## config.mk

```make
export PLATFORM = ihp-sg13g2
export DESIGN_NAME = cache_line_fill_ctrl_flat
export DESIGN_NICKNAME = d
export VERILOG_FILES = /design/src/rtl/cache_line_fill_ctrl_if.sv /design/src/rtl/cache_line_fill_ctrl.sv /design/src/flat_wrapper.sv
export SDC_FILE = /design/constraint.sdc
export NUM_CORES = 1
export LEC_CHECK = 0
export BUFFER_PORTS_ARGS = -buffer_cell sg13g2_buf_2
export CORE_MARGIN = 24
export CORE_UTILIZATION = 50
export DETAILED_ROUTE_END_ITERATION = 10
export GPL_TIMING_DRIVEN = 0
export HOLD_SLACK_MARGIN = 0.1
export PLACE_DENSITY = 0.73
export SYNTH_ARGS = -nofsm -noshare
export SYNTH_HDL_FRONTEND = slang
export SYNTH_SLANG_ARGS = --single-unit
```

## constraint.sdc

```tcl
create_clock -name iCLOCK -period 1.4 [get_ports iCLOCK]
set_input_delay 0.42 -clock iCLOCK [delete_from_list [all_inputs] [get_ports iCLOCK]]
set_output_delay 0.42 -clock iCLOCK [all_outputs]
set_load 0.01 [all_outputs]
```

## src/rtl/cache_line_fill_ctrl_if.sv

```systemverilog
// Fill/store request, memory burst and cache-line RAM write signals of
// cache_line_fill_ctrl. The controller uses the slave modport and its driver uses master.
interface cache_line_fill_ctrl_if;
  logic         iFILL_REQ;
  logic [31:0]  iFILL_ADDR;
  logic         oFILL_BUSY;
  logic         oFILL_DONE;
  logic         oMEM_REQ;
  logic [31:0]  oMEM_ADDR;
  logic         iMEM_ACK;
  logic         iMEM_VALID;
  logic [31:0]  iMEM_DATA;
  logic         iSTORE_REQ;
  logic [3:0]   iSTORE_ENTRY;
  logic [2:0]   iSTORE_WORD;
  logic [3:0]   iSTORE_MASK;
  logic [31:0]  iSTORE_DATA;
  logic         oSTORE_ACK;
  logic         oRAM_WREN;
  logic [3:0]   oRAM_WRADDRESS;
  logic [31:0]  oRAM_BYTEENA;
  logic [255:0] oRAM_DATA;

  modport slave (
    input  iFILL_REQ, iFILL_ADDR, iMEM_ACK, iMEM_VALID, iMEM_DATA,
           iSTORE_REQ, iSTORE_ENTRY, iSTORE_WORD, iSTORE_MASK, iSTORE_DATA,
    output oFILL_BUSY, oFILL_DONE, oMEM_REQ, oMEM_ADDR, oSTORE_ACK,
           oRAM_WREN, oRAM_WRADDRESS, oRAM_BYTEENA, oRAM_DATA
  );

  modport master (
    output iFILL_REQ, iFILL_ADDR, iMEM_ACK, iMEM_VALID, iMEM_DATA,
           iSTORE_REQ, iSTORE_ENTRY, iSTORE_WORD, iSTORE_MASK, iSTORE_DATA,
    input  oFILL_BUSY, oFILL_DONE, oMEM_REQ, oMEM_ADDR, oSTORE_ACK,
           oRAM_WREN, oRAM_WRADDRESS, oRAM_BYTEENA, oRAM_DATA
  );
endinterface

```

## src/rtl/cache_line_fill_ctrl.sv

```systemverilog
// Cache line RAM write front end: 8x32 burst line fill plus byte-masked store hits.
// Define CACHE_FILL_CRITICAL_FIRST_EN for critical-word-first wrapping bursts.
//
// state | meaning
// IDLE  | accept store hits (priority) or capture a fill request
// REQ   | burst request held on the memory port until acked
// FILL  | collect 8 read beats into the line buffer
// WRITE | full-line RAM write driven
// DONE  | fill-done pulse, line now readable
module cache_line_fill_ctrl #(
  parameter int LINE_BEATS = 8,
  parameter int INDEX_LSB  = 5
) (
  input logic             iCLOCK,
  input logic             inRESET,
  cache_line_fill_ctrl_if.slave bus
);

  localparam logic [2:0] IDLE  = 3'd0;
  localparam logic [2:0] REQ   = 3'd1;
  localparam logic [2:0] FILL  = 3'd2;
  localparam logic [2:0] WRITE = 3'd3;
  localparam logic [2:0] DONE  = 3'd4;

  logic [2:0]   state;
  logic [2:0]   beat;
  logic [255:0] line;
  logic [255:0] line_next;
  logic [31:0]  fill_addr;
  logic [2:0]   slot;
  logic [3:0]   fill_entry;
  logic         last_beat;

  assign fill_entry = fill_addr[INDEX_LSB+3:INDEX_LSB];
  assign last_beat  = (beat == 3'(LINE_BEATS - 1));

`ifdef CACHE_FILL_CRITICAL_FIRST_EN
  wire unused_addr_bits = ^fill_addr[1:0];
  // Wrapping burst: beat k lands in slot (critical word + k) mod 8.
  assign slot          = fill_addr[4:2] + beat;
  assign bus.oMEM_ADDR = (state == REQ) ? {fill_addr[31:2], 2'b00} : 32'h0;
`else
  wire unused_addr_bits = ^fill_addr[4:0];
  assign slot          = beat;
  assign bus.oMEM_ADDR = (state == REQ) ? {fill_addr[31:5], 5'b0} : 32'h0;
`endif

  always_comb begin
    line_next = line;
    line_next[{slot, 5'b00000} +: 32] = bus.iMEM_DATA;
  end

  assign bus.oFILL_BUSY = (state != IDLE);
  assign bus.oFILL_DONE = (state == DONE);
  assign bus.oMEM_REQ   = (state == REQ);
  assign bus.oSTORE_ACK = (state == IDLE) && bus.iSTORE_REQ;

  always_ff @(posedge iCLOCK or negedge inRESET) begin
    if (!inRESET) begin
      state              <= IDLE;
      beat               <= 3'd0;
      line               <= '0;
      fill_addr          <= 32'h0;
      bus.oRAM_WREN      <= 1'b0;
      bus.oRAM_WRADDRESS <= 4'h0;
      bus.oRAM_BYTEENA   <= 32'h0;
      bus.oRAM_DATA      <= '0;
    end else begin
      bus.oRAM_WREN <= 1'b0;
      case (state)
        IDLE: begin
          if (bus.iSTORE_REQ) begin
            bus.oRAM_WREN      <= 1'b1;
            bus.oRAM_WRADDRESS <= bus.iSTORE_ENTRY;
            bus.oRAM_BYTEENA   <= 32'(bus.iSTORE_MASK) << {bus.iSTORE_WORD, 2'b00};
            bus.oRAM_DATA      <= {8{bus.iSTORE_DATA}};
          end else if (bus.iFILL_REQ) begin
            fill_addr <= bus.iFILL_ADDR;
            state     <= REQ;
          end
        end
        REQ: begin
          if (bus.iMEM_ACK) begin
            beat  <= 3'd0;
            state <= FILL;
          end
        end
        FILL: begin
          if (bus.iMEM_VALID) begin
            line <= line_next;
            beat <= beat + 3'd1;
            if (last_beat) begin
              // RAM port is registered, so load it now to be live during WRITE.
              bus.oRAM_WREN      <= 1'b1;
              bus.oRAM_WRADDRESS <= fill_entry;
              bus.oRAM_BYTEENA   <= 32'hFFFF_FFFF;
              bus.oRAM_DATA      <= line_next;
              state              <= WRITE;
            end
          end
        end
        WRITE:   state <= DONE;
        DONE:    state <= IDLE;
        default: state <= IDLE;
      endcase
    end
  end

endmodule

```

## src/flat_wrapper.sv

```systemverilog
// flat-port wrapper written by rule: the top's interface ports become plain ports
module cache_line_fill_ctrl_flat 
#(
  parameter int LINE_BEATS = 8,
  parameter int INDEX_LSB  = 5
)
  (iCLOCK, inRESET, bus_iFILL_REQ, bus_iFILL_ADDR, bus_iMEM_ACK, bus_iMEM_VALID, bus_iMEM_DATA, bus_iSTORE_REQ, bus_iSTORE_ENTRY, bus_iSTORE_WORD, bus_iSTORE_MASK, bus_iSTORE_DATA, bus_oFILL_BUSY, bus_oFILL_DONE, bus_oMEM_REQ, bus_oMEM_ADDR, bus_oSTORE_ACK, bus_oRAM_WREN, bus_oRAM_WRADDRESS, bus_oRAM_BYTEENA, bus_oRAM_DATA);
  cache_line_fill_ctrl_if bus_i ();
  input logic iCLOCK;
  input logic inRESET;
  input wire logic [$bits(bus_i.iFILL_REQ)-1:0] bus_iFILL_REQ;
  input wire logic [$bits(bus_i.iFILL_ADDR)-1:0] bus_iFILL_ADDR;
  input wire logic [$bits(bus_i.iMEM_ACK)-1:0] bus_iMEM_ACK;
  input wire logic [$bits(bus_i.iMEM_VALID)-1:0] bus_iMEM_VALID;
  input wire logic [$bits(bus_i.iMEM_DATA)-1:0] bus_iMEM_DATA;
  input wire logic [$bits(bus_i.iSTORE_REQ)-1:0] bus_iSTORE_REQ;
  input wire logic [$bits(bus_i.iSTORE_ENTRY)-1:0] bus_iSTORE_ENTRY;
  input wire logic [$bits(bus_i.iSTORE_WORD)-1:0] bus_iSTORE_WORD;
  input wire logic [$bits(bus_i.iSTORE_MASK)-1:0] bus_iSTORE_MASK;
  input wire logic [$bits(bus_i.iSTORE_DATA)-1:0] bus_iSTORE_DATA;
  output wire logic [$bits(bus_i.oFILL_BUSY)-1:0] bus_oFILL_BUSY;
  output wire logic [$bits(bus_i.oFILL_DONE)-1:0] bus_oFILL_DONE;
  output wire logic [$bits(bus_i.oMEM_REQ)-1:0] bus_oMEM_REQ;
  output wire logic [$bits(bus_i.oMEM_ADDR)-1:0] bus_oMEM_ADDR;
  output wire logic [$bits(bus_i.oSTORE_ACK)-1:0] bus_oSTORE_ACK;
  output wire logic [$bits(bus_i.oRAM_WREN)-1:0] bus_oRAM_WREN;
  output wire logic [$bits(bus_i.oRAM_WRADDRESS)-1:0] bus_oRAM_WRADDRESS;
  output wire logic [$bits(bus_i.oRAM_BYTEENA)-1:0] bus_oRAM_BYTEENA;
  output wire logic [$bits(bus_i.oRAM_DATA)-1:0] bus_oRAM_DATA;
  assign bus_i.iFILL_REQ = bus_iFILL_REQ;
  assign bus_i.iFILL_ADDR = bus_iFILL_ADDR;
  assign bus_i.iMEM_ACK = bus_iMEM_ACK;
  assign bus_i.iMEM_VALID = bus_iMEM_VALID;
  assign bus_i.iMEM_DATA = bus_iMEM_DATA;
  assign bus_i.iSTORE_REQ = bus_iSTORE_REQ;
  assign bus_i.iSTORE_ENTRY = bus_iSTORE_ENTRY;
  assign bus_i.iSTORE_WORD = bus_iSTORE_WORD;
  assign bus_i.iSTORE_MASK = bus_iSTORE_MASK;
  assign bus_i.iSTORE_DATA = bus_iSTORE_DATA;
  assign bus_oFILL_BUSY = bus_i.oFILL_BUSY;
  assign bus_oFILL_DONE = bus_i.oFILL_DONE;
  assign bus_oMEM_REQ = bus_i.oMEM_REQ;
  assign bus_oMEM_ADDR = bus_i.oMEM_ADDR;
  assign bus_oSTORE_ACK = bus_i.oSTORE_ACK;
  assign bus_oRAM_WREN = bus_i.oRAM_WREN;
  assign bus_oRAM_WRADDRESS = bus_i.oRAM_WRADDRESS;
  assign bus_oRAM_BYTEENA = bus_i.oRAM_BYTEENA;
  assign bus_oRAM_DATA = bus_i.oRAM_DATA;
  cache_line_fill_ctrl #(.LINE_BEATS(LINE_BEATS), .INDEX_LSB(INDEX_LSB)) u_core (.iCLOCK(iCLOCK), .inRESET(inRESET), .bus(bus_i));
endmodule
```

== Word level (Yosys, flattened, before mapping) ==
Cells that the tools add are included.
W data, S select, Z words.

* Add/subtract/negate cells: 2
* Multiply operators: 0
* Div/mod/pow operators: 0
* $lt $le $gt $ge: 0
* Equal/unequal tests: 11
* Shift-type cells: 3
* Mux-type cells: 27
* Bitwise operators: 1
* Reductions and logical operators: 10

{| class="wikitable"
|+ Operator list
! kind !! count
|-
| $mux W256 || 3
|-
| $pmux W256 S2 || 1
|-
| $bwmux W256 || 1
|-
| $shift A32 B10 Y256 const A || 1
|-
| $shiftx A32 B10 Y256 || 1
|-
| $mux W32 || 4
|-
| $pmux W32 S2 || 1
|-
| $shl A4 B5 Y32 || 1
|-
| $mux W3 || 7
|-
| $mux W4 || 3
|-
| $pmux W3 S4 || 1
|-
| $ne A2 B2 Y1 const B || 5
|-
| $neg A8 Y10 || 1
|-
| $pmux W4 S2 || 1
|-
| $eq A3 B2 Y1 const B || 2
|-
| $eq A3 B3 Y1 const B || 2
|-
| $pmux W3 S2 || 1
|-
| $reduce_and A3 Y1 || 2
|-
| $reduce_and A5 Y1 || 1
|-
| $reduce_and A4 Y1 || 1
|-
| $reduce_bool A2 Y1 || 2
|-
| $add A3 B1 Y3 const B || 1
|-
| $eq A3 B1 Y1 const B || 1
|-
| $logic_not A3 Y1 || 1
|-
| other kinds (7) || 9
|}

* Bits in registers: 587
* Bits in latches: 0
* Bits in writable memories: 0
* Memory bits (read-only): 0
* Input port bits: 113
* Output and inout bits: 329
* Logic and storage cells: 62
* Memories kept: 0

== Longest topological paths before layout ==
Gate-level depths: netlist of the first run.

* Word-level depth: 6
* Mapped depth: 10
* Gate-level depth less buffers: 5

== Least setup slack after synthesis of the first run ==
Ideal clock, no wire load.

* Path type: in2reg
* From: input port bus_iMEM_VALID
* To: register u_core.bus.oRAM_DATA[100] (netlist name)
* Setup time: 0.128 ns
* Arrival time: 1.172 ns
* Required time: 1.272 ns
* Setup slack: 0.101 ns
* Stages: 9
* Buffers on the path: 5
* Cell sequence: and2_2 -> buf_8 -> nand3_1 -> buf_2 -> and2_2 -> buf_16 -> buf_16 -> buf_16 -> a22oi_1

* Word-level cells in the longest chain between the ends: 2

{| class="wikitable"
|+ RTL lines
! item !! line !! RTL
|-
| start: declaration || flat_wrapper.sv:14 || <nowiki>input wire logic [$bits(bus_i.iMEM_VALID)-1:0] bus_iMEM_VALID;</nowiki>
|-
| $ne A2 B2 Y1 (no source line) || - ||
|-
| $reduce_and A4 Y1 (no source line) || - ||
|}

No other way between the ends.
A chain may end at the register's enable or synchronous reset.

== Final worst setup path of the first run ==
* From: register u_core.state[0]
* To: output port bus_oMEM_ADDR[26]

* Word-level cells in the longest chain between the ends: 2

{| class="wikitable"
|+ RTL lines
! item !! line !! RTL
|-
| start: declaration || cache_line_fill_ctrl.sv:25 || <nowiki>logic [2:0] state;</nowiki>
|-
| start signal: assignment || cache_line_fill_ctrl.sv:60 || <nowiki>state <= IDLE;</nowiki>
|-
| start signal: assignment || cache_line_fill_ctrl.sv:79 || <nowiki>state <= REQ;</nowiki>
|-
| start signal: assignment || cache_line_fill_ctrl.sv:85 || <nowiki>state <= FILL;</nowiki>
|-
| $eq A3 B1 Y1 || cache_line_fill_ctrl.sv:45 || <nowiki>assign bus.oMEM_ADDR = (state == REQ) ? {fill_addr[31:5], 5'b0} : 32'h0;</nowiki>
|-
| $mux W32 || cache_line_fill_ctrl.sv:45 ||
|-
| end: declaration || flat_wrapper.sv:24 || <nowiki>output wire logic [$bits(bus_i.oMEM_ADDR)-1:0] bus_oMEM_ADDR;</nowiki>
|}

No other way between the ends.

==> results by group, run 1 <==
STA
  – Fmax: 600.1 MHz
  – Pins over their fanout limit: 1
  – Slew Limit Fails: 0
  – Final period util: 119.0%
  – Final TNS setup: -56.44 ns
  – RSZ-0062 raised after global routing: true
  – Clock Skew: 0.01731 ns
  – Final hold vios: 0
  – Slew of the pin with the lowest slew margin: 0.3578 ns
  – Count of final setup violators: 492
  – Slew headroom: 85.73%
  – Tmin final: 1.667 ns
  – Setup ws final: -0.2665 ns

Detailed routing
  – DR vias/cell: a little under 7
  – Metal3 routed WL: 68.32 mm
  – DR iter-0 viols: roughly 1600
  – DRC: 0
  – Overall via count from detail_route: 22340
  – DR pass1 iterations: 7
  – Wire length on Metal4: 6.277 mm
  – WL/cell: 44.98 um
  – Final ANT Viol Nets: 0
  – Wl on Metal2: 72.39 mm
  – Final WL: 147.6 mm

Yosys
  – Cell taking the most area after synthesis: dfrbpq_1
  – Synthesized area: 51160 um^2
  – Synth warn: 1
  – Syn Inst Count: 2434
  – Post-synthesis cell type count: 32
  – Yosys reg bits: 582
  – Area contributors post-synth: dfrbpq_1, mux2_1, a22oi_1
  – Synth top area share: 55.74%
  – Sequential area share after synthesis: 55.74%
  – Mapped Avg Cell Area: 21.02 um^2

Setup path
  – CP startpoint kind: flip-flop
  – CP arrival: 1.25 ns
  – Worst Setup SP: u_core.state[0]
  – CP endpoint kind: primary output
  – Reg2Reg Depth: 15
  – Crit path max fanout: 8
  – Req. time, crit path: around 0.98 ns
  – Reg2reg start: u_core.state[0]
  – CP Class: reg2out

Power
  – Flop pwr share: a little under half
  – Sw frac: 25.93%
  – Pwr Density: 1150 nW/um^2
  – Clock power share: 20.5%
  – Pleak: roughly 2900 nW
  – Total power: approximately 75 mW
  – Peak VDD IR: ~17 mV
  – Internal power: between 50 and 60 mW
  – Psw: 19.33 mW
  – Combinational share of power: 32.5%

Die
  – Initial Util: 51.01%
  – # rows: 83
  – Die X: approximately 370 um
  – Ports: approximately 440
  – Core area: about 100000 um^2
  – Die area: 135300 um^2
  – N_taps: 0
  – Die Y: 367.9 um

Clock network
  – Total CTS buffers: 90
  – CTS tree: done
  – Clk sink count: 582
  – Worst-path clk slew: ~0.020 ns
  – H-Tree Depth: 4
  – Clock root buffer: buf_16
  – Bufs on Longest Clock Path: 3
  – Skew-Pair Late Insertion Delay: 0.35 ns

Placed design
  – RePlAce Congestion: 0.6074
  – Port Buffers: 392
  – Hpwl dp: about 120 mm
  – Pre-CTS setup slack: -1.718 ns

Run status
  – Status: finished, violations left
  – Violated checks: fanout limit, setup timing

Finish
  – Fill cells: around 4500
  – Share of layout cells above drive strength 1: 26.03%
  – ANT cells: 0
  – Nets@finish: around 3400
  – Most frequent cells in the layout: dfrbpq_1, mux2_1, buf_2, buf_1, inv_1
  – Sequential cell area: between 20000 and 30000 um^2
  – Synth-to-Final Area Change: 26.64%
  – Most common cell after layout, fill and taps aside: dfrbpq_1
  – Multi-input gate area: about 17000 um^2

GRT
  – First-pass GRT wire length: 205.9 mm
  – Tot GR Track Use: 13.74%
  – Initial antenna violation count: 0
  – Pin count of the biggest net entering global routing: 17
  – Vias in the first global route: 23270
  – Overflow after GRT: 0

Min path
  – Min-delay worst type: in2reg
  – Hold Startpoint: bus_iFILL_ADDR[14]
  – Hold Path Depth: 2

Run
  – Max Cap Viol: 0
power by group through the flow:
| stage | Clock (mW) | Combinational (mW) | Sequential [mW] |
|---|---|---|---|
| 2_1_floorplan | 0 | 11.1 | 35.2 |
| 4_1_cts | 15.2 | 22.5 | 35.0 |
| 3_3_place_gp | 0 | 19.4 | 35.4 |
| 5_1_grt | 15.8 | 25.7 | 35.5 |
| 3_5_place_dp | 0 | 20.8 | 35.1 |
| 6_report | 15.3 | 24.2 | 35.1 |
state kept, by name (all words and copies together), names as in the netlist:
| name | cells |
|---|---|
| u_core.beat | 3 |
| u_core.bus.oRAM_BYTEENA | 32 |
| u_core.bus.oRAM_DATA | 256 |
| u_core.bus.oRAM_WRADDRESS | 4 |
| u_core.bus.oRAM_WREN | 1 |
| u_core.fill_addr | 27 |
| u_core.line | 256 |
| u_core.state | 3 |
stage by stage:
stage / hold WS [ns] / instance area [um^2] / cells / util [%]
2_1_floorplan: 0.2981 / 51190 / 2438 / -
3_3_place_gp: 0.2832 / 54750 / 2830 / 54.59
3_5_place_dp: 0.2873 / 56770 / 3109 / 56.60
4_1_cts: 0.2184 / 63220 / 3260 / 63.03
5_1_grt: 0.1379 / 64790 / 3281 / 64.60
6_report: 0.2653 / 64790 / 3281 / 64.60
worst paths after layout:
kind,end,slack (ns)
max,bus_oMEM_ADDR[26],-0.27
min,u_core.fill_addr[14],0.27
max reg2reg,u_core.bus.oRAM_DATA[234],-0.20
min reg2reg,u_core.bus.oRAM_DATA[239],0.29
max in group asynchronous,u_core.line[60],-0.10
min in group asynchronous,u_core.bus.oRAM_DATA[10],0.67
cell type report:
class,instances,area share [%]
plain buffers,278,7.337
repair buffers,749,13.35
clock buffers,97,6.791
multi-input cells,1272,25.89
tie cells,5,0.05601
inverters,297,2.554
flip-flops and latches,582,44.01
clock inverters,1,0.01120
Yosys cell counts, drive strengths merged:
| library cell | count |
|---|---|
| or3 | 1 |
| nand2b | 2 |
| a221oi | 1 |
| nand3b | 3 |
| o21ai | 32 |
| and3 | 4 |
| a21o | 4 |
| nor2 | 6 |
| a22oi | 289 |
| dfrbpq | 582 |
| a21oi | 4 |
| tielo | 1 |
| nor2b | 5 |
| nor4 | 1 |
| and2 | 34 |
| nand2 | 200 |
| nand3 | 131 |
| nor3 | 7 |
| or2 | 1 |
| mux2 | 547 |
| buf | 282 |
| inv | 297 |
critical path, stage by stage, from the launching register on:
cell,delay (ns)
dfrbpq_1,0.18
buf_8,0.09
inv_8,0.02
nor3_2,0.10
buf_2,0.11
buf_8,0.09
buf_16,0.07
buf_16,0.06
and2_1,0.09
buf_2,0.09
metal layers:
| metal | share of wire, % | GRT usage (%) | vias up |
|---|---|---|---|
| Metal5 | 0.40 | 0.1721 | - |
| Metal4 | 4.3 | 0.5002 | 30 |
| Metal3 | 46 | 22.95 | 763 |
| Metal2 | 49 | 32.20 | 11100 |
| Metal1 | - | - | 10440 |
kinds of logic after synthesis:
logic type	Yosys count	synth area share [%]
simple gates	395	6.392
compound gates	330	6.896
flops	582	55.74
other cells	1	0.01419
buf+inv	579	11.56
mux	547	19.40
what timing repair did:
action | 4_1_cts | 5_1_grt
gates resized for setup | 256 | 176
pin swaps | 63 | 85
hold buffers | 0 | 0
setup buffers | 54 | 38
endpoints found under the setup margin | 729 | 600
hold endpoints to repair | 0 | 0
(Power assumes the default switching activity.)
==> run 2: changes to the inputs <==
Settings changed: GPL_TIMING_DRIVEN 0 to not set.
==> run 2 against run 1 <==
Combinational power is 9.9% lower. First-iteration DRC count fell by 21%. Clock-buffer cell count unchanged. Final cell count shrank 0.55%. The flow still finishes with violations (fanout limit, setup timing). Maximum frequency is 7.6% higher. Global-route usage fell by 2.5 points. Total power decreased by 3.2%. Non-clock buffer count fell by 18. Via count down 4.6%.
==> results by group, run 2 (same netlist as run 1, synthesis figures left out) <==
Run status
  – Status: finished, violations left (unchanged)
  – Violated checks: fanout limit, setup timing (unchanged)

Clock network
  – Bufs on Longest Clock Path: 3 (unchanged)
  – Clk sink count: 582 (unchanged)
  – CTS tree: done (unchanged)
  – Total CTS buffers: 90 (unchanged)
  – Skew-Pair Late Insertion Delay: 0.36 ns (was 0.35 ns)
  – Worst-path clk slew: 0.03 ns (was 0.02 ns)
  – Clock root buffer: buf_16 (unchanged)
  – H-Tree Depth: 4 (unchanged)

Die
  – N_taps: 0 (unchanged)
  – Die X: 367.9 um (unchanged)
  – Die Y: 367.9 um (unchanged)
  – Initial Util: 51.01% (unchanged)
  – Die area: 135300 um^2 (unchanged)
  – # rows: 83 (unchanged)
  – Core area: 100300 um^2 (unchanged)
  – Ports: 442 (unchanged)

Power
  – Pleak: 2877 nW (was 2851 nW)
  – Pwr Density: 1120 nW/um^2 (was 1150 nW/um^2)
  – Peak VDD IR: 20.81 mV (was 16.97 mV)

STA
  – Final hold vios: 0 (unchanged)
  – Pins over their fanout limit: 1 (unchanged)
  – Slew Limit Fails: 0 (unchanged)
  – RSZ-0062 raised after global routing: true (unchanged)
  – Tmin final: 1.549 ns (was 1.667 ns)
  – Slew of the pin with the lowest slew margin: 0.3388 ns (was 0.3578 ns)
  – Clock Skew: 0.03464 ns (was 0.01731 ns)
  – Setup ws final: -0.1487 ns (was -0.2665 ns)
  – Count of final setup violators: 297 (was 492)
  – Final period util: 110.6% (was 119.0%)
  – Slew headroom: 86.49% (was 85.73%)
  – Hold WS: 0.2909 ns (was 0.2653 ns)
  – Fmax: 645.7 MHz (was 600.1 MHz)

Setup path
  – Worst path max stage delay: 0.20 ns (was 0.18 ns)
  – CP cell instances: inv_2 -> nor3_2 -> buf_1 -> buf_1 -> buf_1 -> buf_1 -> buf_1 -> buf_1 -> buf_1 -> buf_1 -> buf_1 -> buf_1 -> buf_1 -> buf_1 -> a22oi_1 -> a21o_1 (was buf_8 -> inv_8 -> nor3_2 -> buf_2 -> buf_8 -> buf_16 -> buf_16 -> and2_1 -> buf_2)
  – Req. time, crit path: 1.61 ns (was 0.98 ns)
  – CP endpoint kind: flip-flop (was primary output)
  – CP startpoint kind: flip-flop (unchanged)
  – Worst Setup SP: u_core.state[0] (unchanged)
  – Crit path max fanout: 3 (was 8)
  – CP arrival: 1.76 ns (was 1.25 ns)
  – Worst path top cell family by delay: buffers and inverters (unchanged)
  – Reg2reg start: u_core.state[0] (unchanged)
  – Slowest library cell on the worst path: dfrbpq_2 (was dfrbpq_1)
  – Buffers and inverters on the worst path: 13 (was 7)
  – CP Class: reg2reg (was reg2out)
  – CP dominant cell by count: buf_1

Finish
  – Post-Layout Cell Count: 3263 (was 3281)
  – Most frequent cells in the layout: dfrbpq_1, buf_2, mux2_1, inv_1, a22oi_1 (was dfrbpq_1, mux2_1, buf_2, buf_1, inv_1)
  – Most common cell after layout, fill and taps aside: dfrbpq_1 (unchanged)
  – ANT cells: 0 (unchanged)
  – Nets@finish: 3370 (was 3388)
  – Share of layout cells above drive strength 1: 27.55% (was 26.03%)
  – Biggest registers after layout: u_core.bus.oRAM_DATA (256), u_core.line (256), u_core.bus.oRAM_BYTEENA (32) (unchanged)
  – Synth-to-Final Area Change: 25.98% (was 26.64%)

Min path
  – Min-delay worst type: in2reg (unchanged)
  – Hold Startpoint: bus_iFILL_ADDR[25] (was bus_iFILL_ADDR[14])

GRT
  – Vias in the first global route: 21920 (was 23270)
  – Tot GR Track Use: 11.21% (was 13.74%)
  – First-pass GRT wire length: 175.0 mm (was 205.9 mm)
  – Pin count of the biggest net entering global routing: 17 (unchanged)
  – Overflow after GRT: 0 (unchanged)
  – Initial antenna violation count: 0 (unchanged)

Detailed routing
  – DR iter-0 viols: 1268 (was 1603)
  – DR pass1 iterations: 5 (was 7)
  – WL/cell: 37.54 um (was 44.98 um)
  – Metal3 routed WL: 55.15 mm (was 68.32 mm)
  – Wl on Metal2: 63.46 mm (was 72.39 mm)
  – Final ANT Viol Nets: 0 (unchanged)
  – Final WL: 122.5 mm (was 147.6 mm)
  – Wire length on Metal4: 3.755 mm (was 6.277 mm)
  – DRC: 0 (unchanged)
  – DR vias/cell: 6.529 (was 6.808)
  – Overall via count from detail_route: 21310 (was 22340)

Placed design
  – Hpwl dp: 93.71 mm (was 116.6 mm)
  – Port Buffers: 431 (was 392)
  – Placed insts: 3101 (was 3109)
  – RePlAce Congestion: 0.6156 (was 0.6074)

Run
  – Max Cap Viol: 0 (unchanged)
==> run 2: cell count changes in the layout (fill, tap and decap cells not counted), moves of 5 or more <==
cell	before	now
buf_1	294	227
buf_16	168	162
buf_2	476	549
buf_4	72	49
buf_8	114	119
==> run 2: final timing paths <==
kind                                             to  slack, ns  cells after the start
max                                  u_core.beat[1]      -0.15                     16
min                            u_core.fill_addr[25]       0.29                      2
max reg2reg                          u_core.beat[1]      -0.15                     16
min reg2reg                u_core.bus.oRAM_DATA[17]       0.29                      2
max in group asynchronous            u_core.line[9]       0.34                      5
min in group asynchronous          u_core.line[227]       0.54                      2
==> run 2: cell type report <==
cell class,count,area (um^2)
Clock buffer,97,4400
Clock inverter,1,7.258
Fill cell,4459,35840
Inverter,297,1649
Multi-Input combinational cell,1272,16750
Sequential cell,582,28520
Tie cell,5,36.29
Timing Repair Buffer,1009,13090
==> run 2: stage by stage <==
step | power [mW] | setup TNS, ns | utilization, % | setup WS (ns) | cell area (um^2)
after global placement | 53.41 | -12.95 | 57.23 | -0.07765 | 57400
after floorplan | 46.30 | 0 | - | 0.1007 | 51190
after CTS | 69.69 | -6.406 | 61.97 | -0.2065 | 62160
after detailed placement | 54.18 | -27.17 | 57.29 | -0.2076 | 57460
after global routing | 74.92 | -37.35 | 64.26 | -0.2650 | 64450
final | 72.16 | -18.88 | 64.26 | -0.1487 | 64450
==> run 2: report_power, final <==
part / internal, mW / switching [mW] / total (mW)
Combinational: 12.0 / 9.74 / 21.8
Sequential: 32.5 / 2.77 / 35.3
Clock: 10.1 / 5.06 / 15.1
Total: 54.6 / 17.6 / 72.2
==> run 2: metal layers <==
metal	track usage [%]	up-vias	part of all wire (%)
Metal1	-	10410	-
Metal2	27.02	10280	52
Metal3	18.51	610	45
Metal4	0.1050	10	3.1
Metal5	0	-	0.099
==> run 2: what timing repair did <==
action	4_1_cts	5_1_grt
setup buffers	16	57
gates resized for setup	19	172
hold buffers	0	0
setup endpoints to repair	60	155
pin swaps	7	233
==> run 2: worst register-to-register path: cells and delay by family (launching register included) <==
kind,cells,stage delay [ns]
simple gates,1,0.11
compound gates,2,0.24
flops,1,0.20
buf+inv,13,0.88
==> run 3: changes to the inputs <==
Settings changed: CELL_PAD_IN_SITES_DETAIL_PLACEMENT set to 1, CELL_PAD_IN_SITES_GLOBAL_PLACEMENT set to 1, CORE_UTILIZATION 50 to 48, PLACE_DENSITY 0.73 to not set, PLACE_DENSITY_LB_ADDON set to 0.1.
==> run 3 against run 2 <==
The flow still finishes with violations (fanout limit, setup timing). Maximum frequency up 1.2%. Critical path depth fell by 9. Utilization decreased by 3.9 points. Via count is 3.2% lower. Total power decreased by 1.9%. Sequential power about the same. Worst setup slack better by 0.018 ns.
==> results by group, run 3 (same netlist as run 1, synthesis figures left out) <==
Run status
  – Status: finished, violations left (unchanged)
  – Violated checks: fanout limit, setup timing (unchanged)

Die
  – Die area: 140200 um^2 (was 135300 um^2)
  – Core area: 104900 um^2 (was 100300 um^2)
  – Die Y: 374.5 um (was 367.9 um)
  – Initial Util: 48.79% (was 51.01%)
  – Ports: 442 (unchanged)
  – # rows: 85 (was 83)
  – N_taps: 0 (unchanged)
  – Die X: 374.5 um (was 367.9 um)

STA
  – Slew headroom: 84.33% (was 86.49%)
  – Pins over their fanout limit: 1 (unchanged)
  – Slew of the pin with the lowest slew margin: 0.3928 ns (was 0.3388 ns)
  – Tmin final: 1.530 ns (was 1.549 ns)
  – RSZ-0062 raised after global routing: true (unchanged)
  – Final period util: 109.3% (was 110.6%)
  – Final hold vios: 0 (unchanged)
  – Setup ws final: -0.1303 ns (was -0.1487 ns)
  – Slew Limit Fails: 0 (unchanged)
  – Count of final setup violators: 47 (was 297)
  – Clock Skew: 0.009938 ns (was 0.03464 ns)
  – Fmax: 653.5 MHz (was 645.7 MHz)

Detailed routing
  – WL/cell: 38.97 um (was 37.54 um)
  – DR iter-0 viols: 873 (was 1268)
  – Overall via count from detail_route: 20630 (was 21310)
  – Final ANT Viol Nets: 0 (unchanged)
  – DR vias/cell: 6.371 (was 6.529)
  – DR pass1 iterations: 4 (was 5)
  – DRC: 0 (unchanged)
  – Final WL: 126.2 mm (was 122.5 mm)

Clock network
  – Worst-path clk slew: 0.02 ns (was 0.03 ns)
  – Bufs on Longest Clock Path: 3 (unchanged)
  – H-Tree Depth: 4 (unchanged)
  – Post-cts hold buffer count: 0 (unchanged)
  – Clk sink count: 582 (unchanged)
  – CTS tree: done (unchanged)
  – Clock root buffer: buf_16 (unchanged)
  – Skew-Pair Late Insertion Delay: 0.34 ns (was 0.36 ns)
  – Total CTS buffers: 90 (unchanged)

Placed design
  – Hpwl dp: 98.22 mm (was 93.71 mm)
  – Area post-placement: 57640 um^2 (was 57460 um^2)
  – RePlAce Congestion: 0.5664 (was 0.6156)
  – Port Buffers: 431 (unchanged)
  – Pre-CTS setup slack: -0.3844 ns (was -0.2076 ns)

Finish
  – Most common cell after layout, fill and taps aside: dfrbpq_1 (unchanged)
  – Most frequent cells in the layout: dfrbpq_1, mux2_1, buf_2, inv_1, a22oi_1 (was dfrbpq_1, buf_2, mux2_1, inv_1, a22oi_1)
  – Post-route cell area: 63350 um^2 (was 64450 um^2)
  – ANT cells: 0 (unchanged)
  – Biggest registers after layout: u_core.bus.oRAM_DATA (256), u_core.line (256), u_core.bus.oRAM_BYTEENA (32) (unchanged)
  – Nets@finish: 3345 (was 3370)
  – Fill cells: 6016 (was 4459)
  – Synth-to-Final Area Change: 23.82% (was 25.98%)
  – Share of layout cells above drive strength 1: 27.92% (was 27.55%)

GRT
  – Vias in the first global route: 22670 (was 21920)
  – Overflow after GRT: 0 (unchanged)
  – Grt Metal3 use: 18.39% (was 18.51%)
  – First-pass GRT wire length: 184.9 mm (was 175.0 mm)
  – Pin count of the biggest net entering global routing: 17 (unchanged)
  – Tot GR Track Use: 11.44% (was 11.21%)
  – Metal2 GRT Util: 28.26% (was 27.02%)
  – Metal4 global-route usage: 0.06524% (was 0.1050%)
  – Initial antenna violation count: 0 (unchanged)
  – Layer carrying the most global-route usage: Metal2 (unchanged)

Power
  – Flop pwr share: 49.9% (was 48.9%)
  – Total power: 70.79 mW (was 72.16 mW)
  – Combinational share of power: 28.7% (was 30.2%)
  – Pleak: 2885 nW (was 2877 nW)
  – Peak VDD IR: 17.36 mV (was 20.81 mV)
  – Psw: 17.33 mW (was 17.57 mW)
  – Clock power share: 21.4% (was 21.0%)
  – Sw frac: 24.48% (was 24.35%)
  – Internal power: 53.45 mW (was 54.59 mW)
  – Pwr Density: 1117 nW/um^2 (was 1120 nW/um^2)

Setup path
  – Reg2reg start: u_core.state[0] (unchanged)
  – CP startpoint kind: flip-flop (unchanged)
  – Worst Setup SP: u_core.state[0] (unchanged)
  – Worst reg2reg path endpoint: u_core.bus.oRAM_DATA[247] (was u_core.beat[1])
  – CP endpoint kind: primary output (was flip-flop)
  – Reg-to-reg setup timing slack: -0.06 ns (was -0.15 ns)
  – CP arrival: 1.11 ns (was 1.76 ns)
  – CP Class: reg2out (was reg2reg)
  – Crit path max fanout: 7 (was 3)
  – Req. time, crit path: 0.98 ns (was 1.61 ns)
  – Reg2Reg Depth: 10 (was 16)

Run
  – Max Cap Viol: 0 (unchanged)

Min path
  – Hold Path Depth: 2 (unchanged)
  – Min-delay worst type: in2reg (unchanged)
  – Hold endpoint: u_core.fill_addr[26] (was u_core.fill_addr[25])
  – Hold Startpoint: bus_iFILL_ADDR[26] (was bus_iFILL_ADDR[25])
run 3: cell count changes in the layout (fill, tap and decap cells not counted), sizes merged:
| cell | previous run | this run |
|---|---|---|
| buf | 1106 | 1081 |
run 3: power groups by stage:
stage	sequential, mW	combinational (mW)	clock (mW)
after CTS	35.4	19.8	15.2
after detailed placement	35.5	19.1	0
after floorplan	35.2	11.1	0
after global placement	35.3	18.6	0
after global routing	35.9	22.1	15.8
final	35.4	20.3	15.1
run 3: cell type report:
class | instances | area [um^2] | area share, %
clock buffers | 97 | 4400 | 6.946
repair buffers | 984 | 11940 | 18.85
tie cells | 5 | 36.29 | 0.05728
inverters | 297 | 1644 | 2.595
flip-flops and latches | 582 | 28520 | 45.02
multi-input cells | 1272 | 16800 | 26.53
clock inverters | 1 | 7.258 | 0.01146
run 3: critical path, stage by stage (launching register included):
cell	delay [ns]
dfrbpq_2	0.19
inv_2	0.04
nor3_2	0.10
buf_2	0.11
buf_16	0.09
buf_8	0.07
and2_1	0.09
buf_2	0.09
run 3: what timing repair did:
item	CTS	global route
pin swaps	18	56
setup endpoints to repair	391	472
gates resized for setup	63	83
setup buffers	32	17
run 3: worst max-delay path by stage:
stage | end | slack [ns] | depth (start not counted)
4_1_cts | bus_oMEM_ADDR[18] | -0.12 | 6
5_1_grt | bus_oMEM_ADDR[18] | -0.23 | 7
3_3_place_gp | u_core.bus.oRAM_DATA[187] | -0.20 | 8
3_5_place_dp | u_core.line[212] | -0.38 | 6
2_1_floorplan | u_core.bus.oRAM_DATA[100] | 0.10 | 9
6_report | bus_oMEM_ADDR[18] | -0.13 | 7
run 3: metal layers:
metal	vias to the layer above	routed length, um
Metal2	10060	69050
Metal5	-	0
Metal4	0	1324
Metal1	10370	-
Metal3	203	55830
run 3: stage by stage:
step	std cells	hold slack, ns	TNS, ns	util, %
after floorplan	2438	0.2981	0	-
after global placement	3098	0.2871	-48.44	54.94
after detailed placement	3101	0.2884	-115.80	54.96
after CTS	3225	0.2126	-3.658	59.70
after global routing	3238	0.2088	-26.25	60.40
final	3238	0.2784	-3.730	60.40
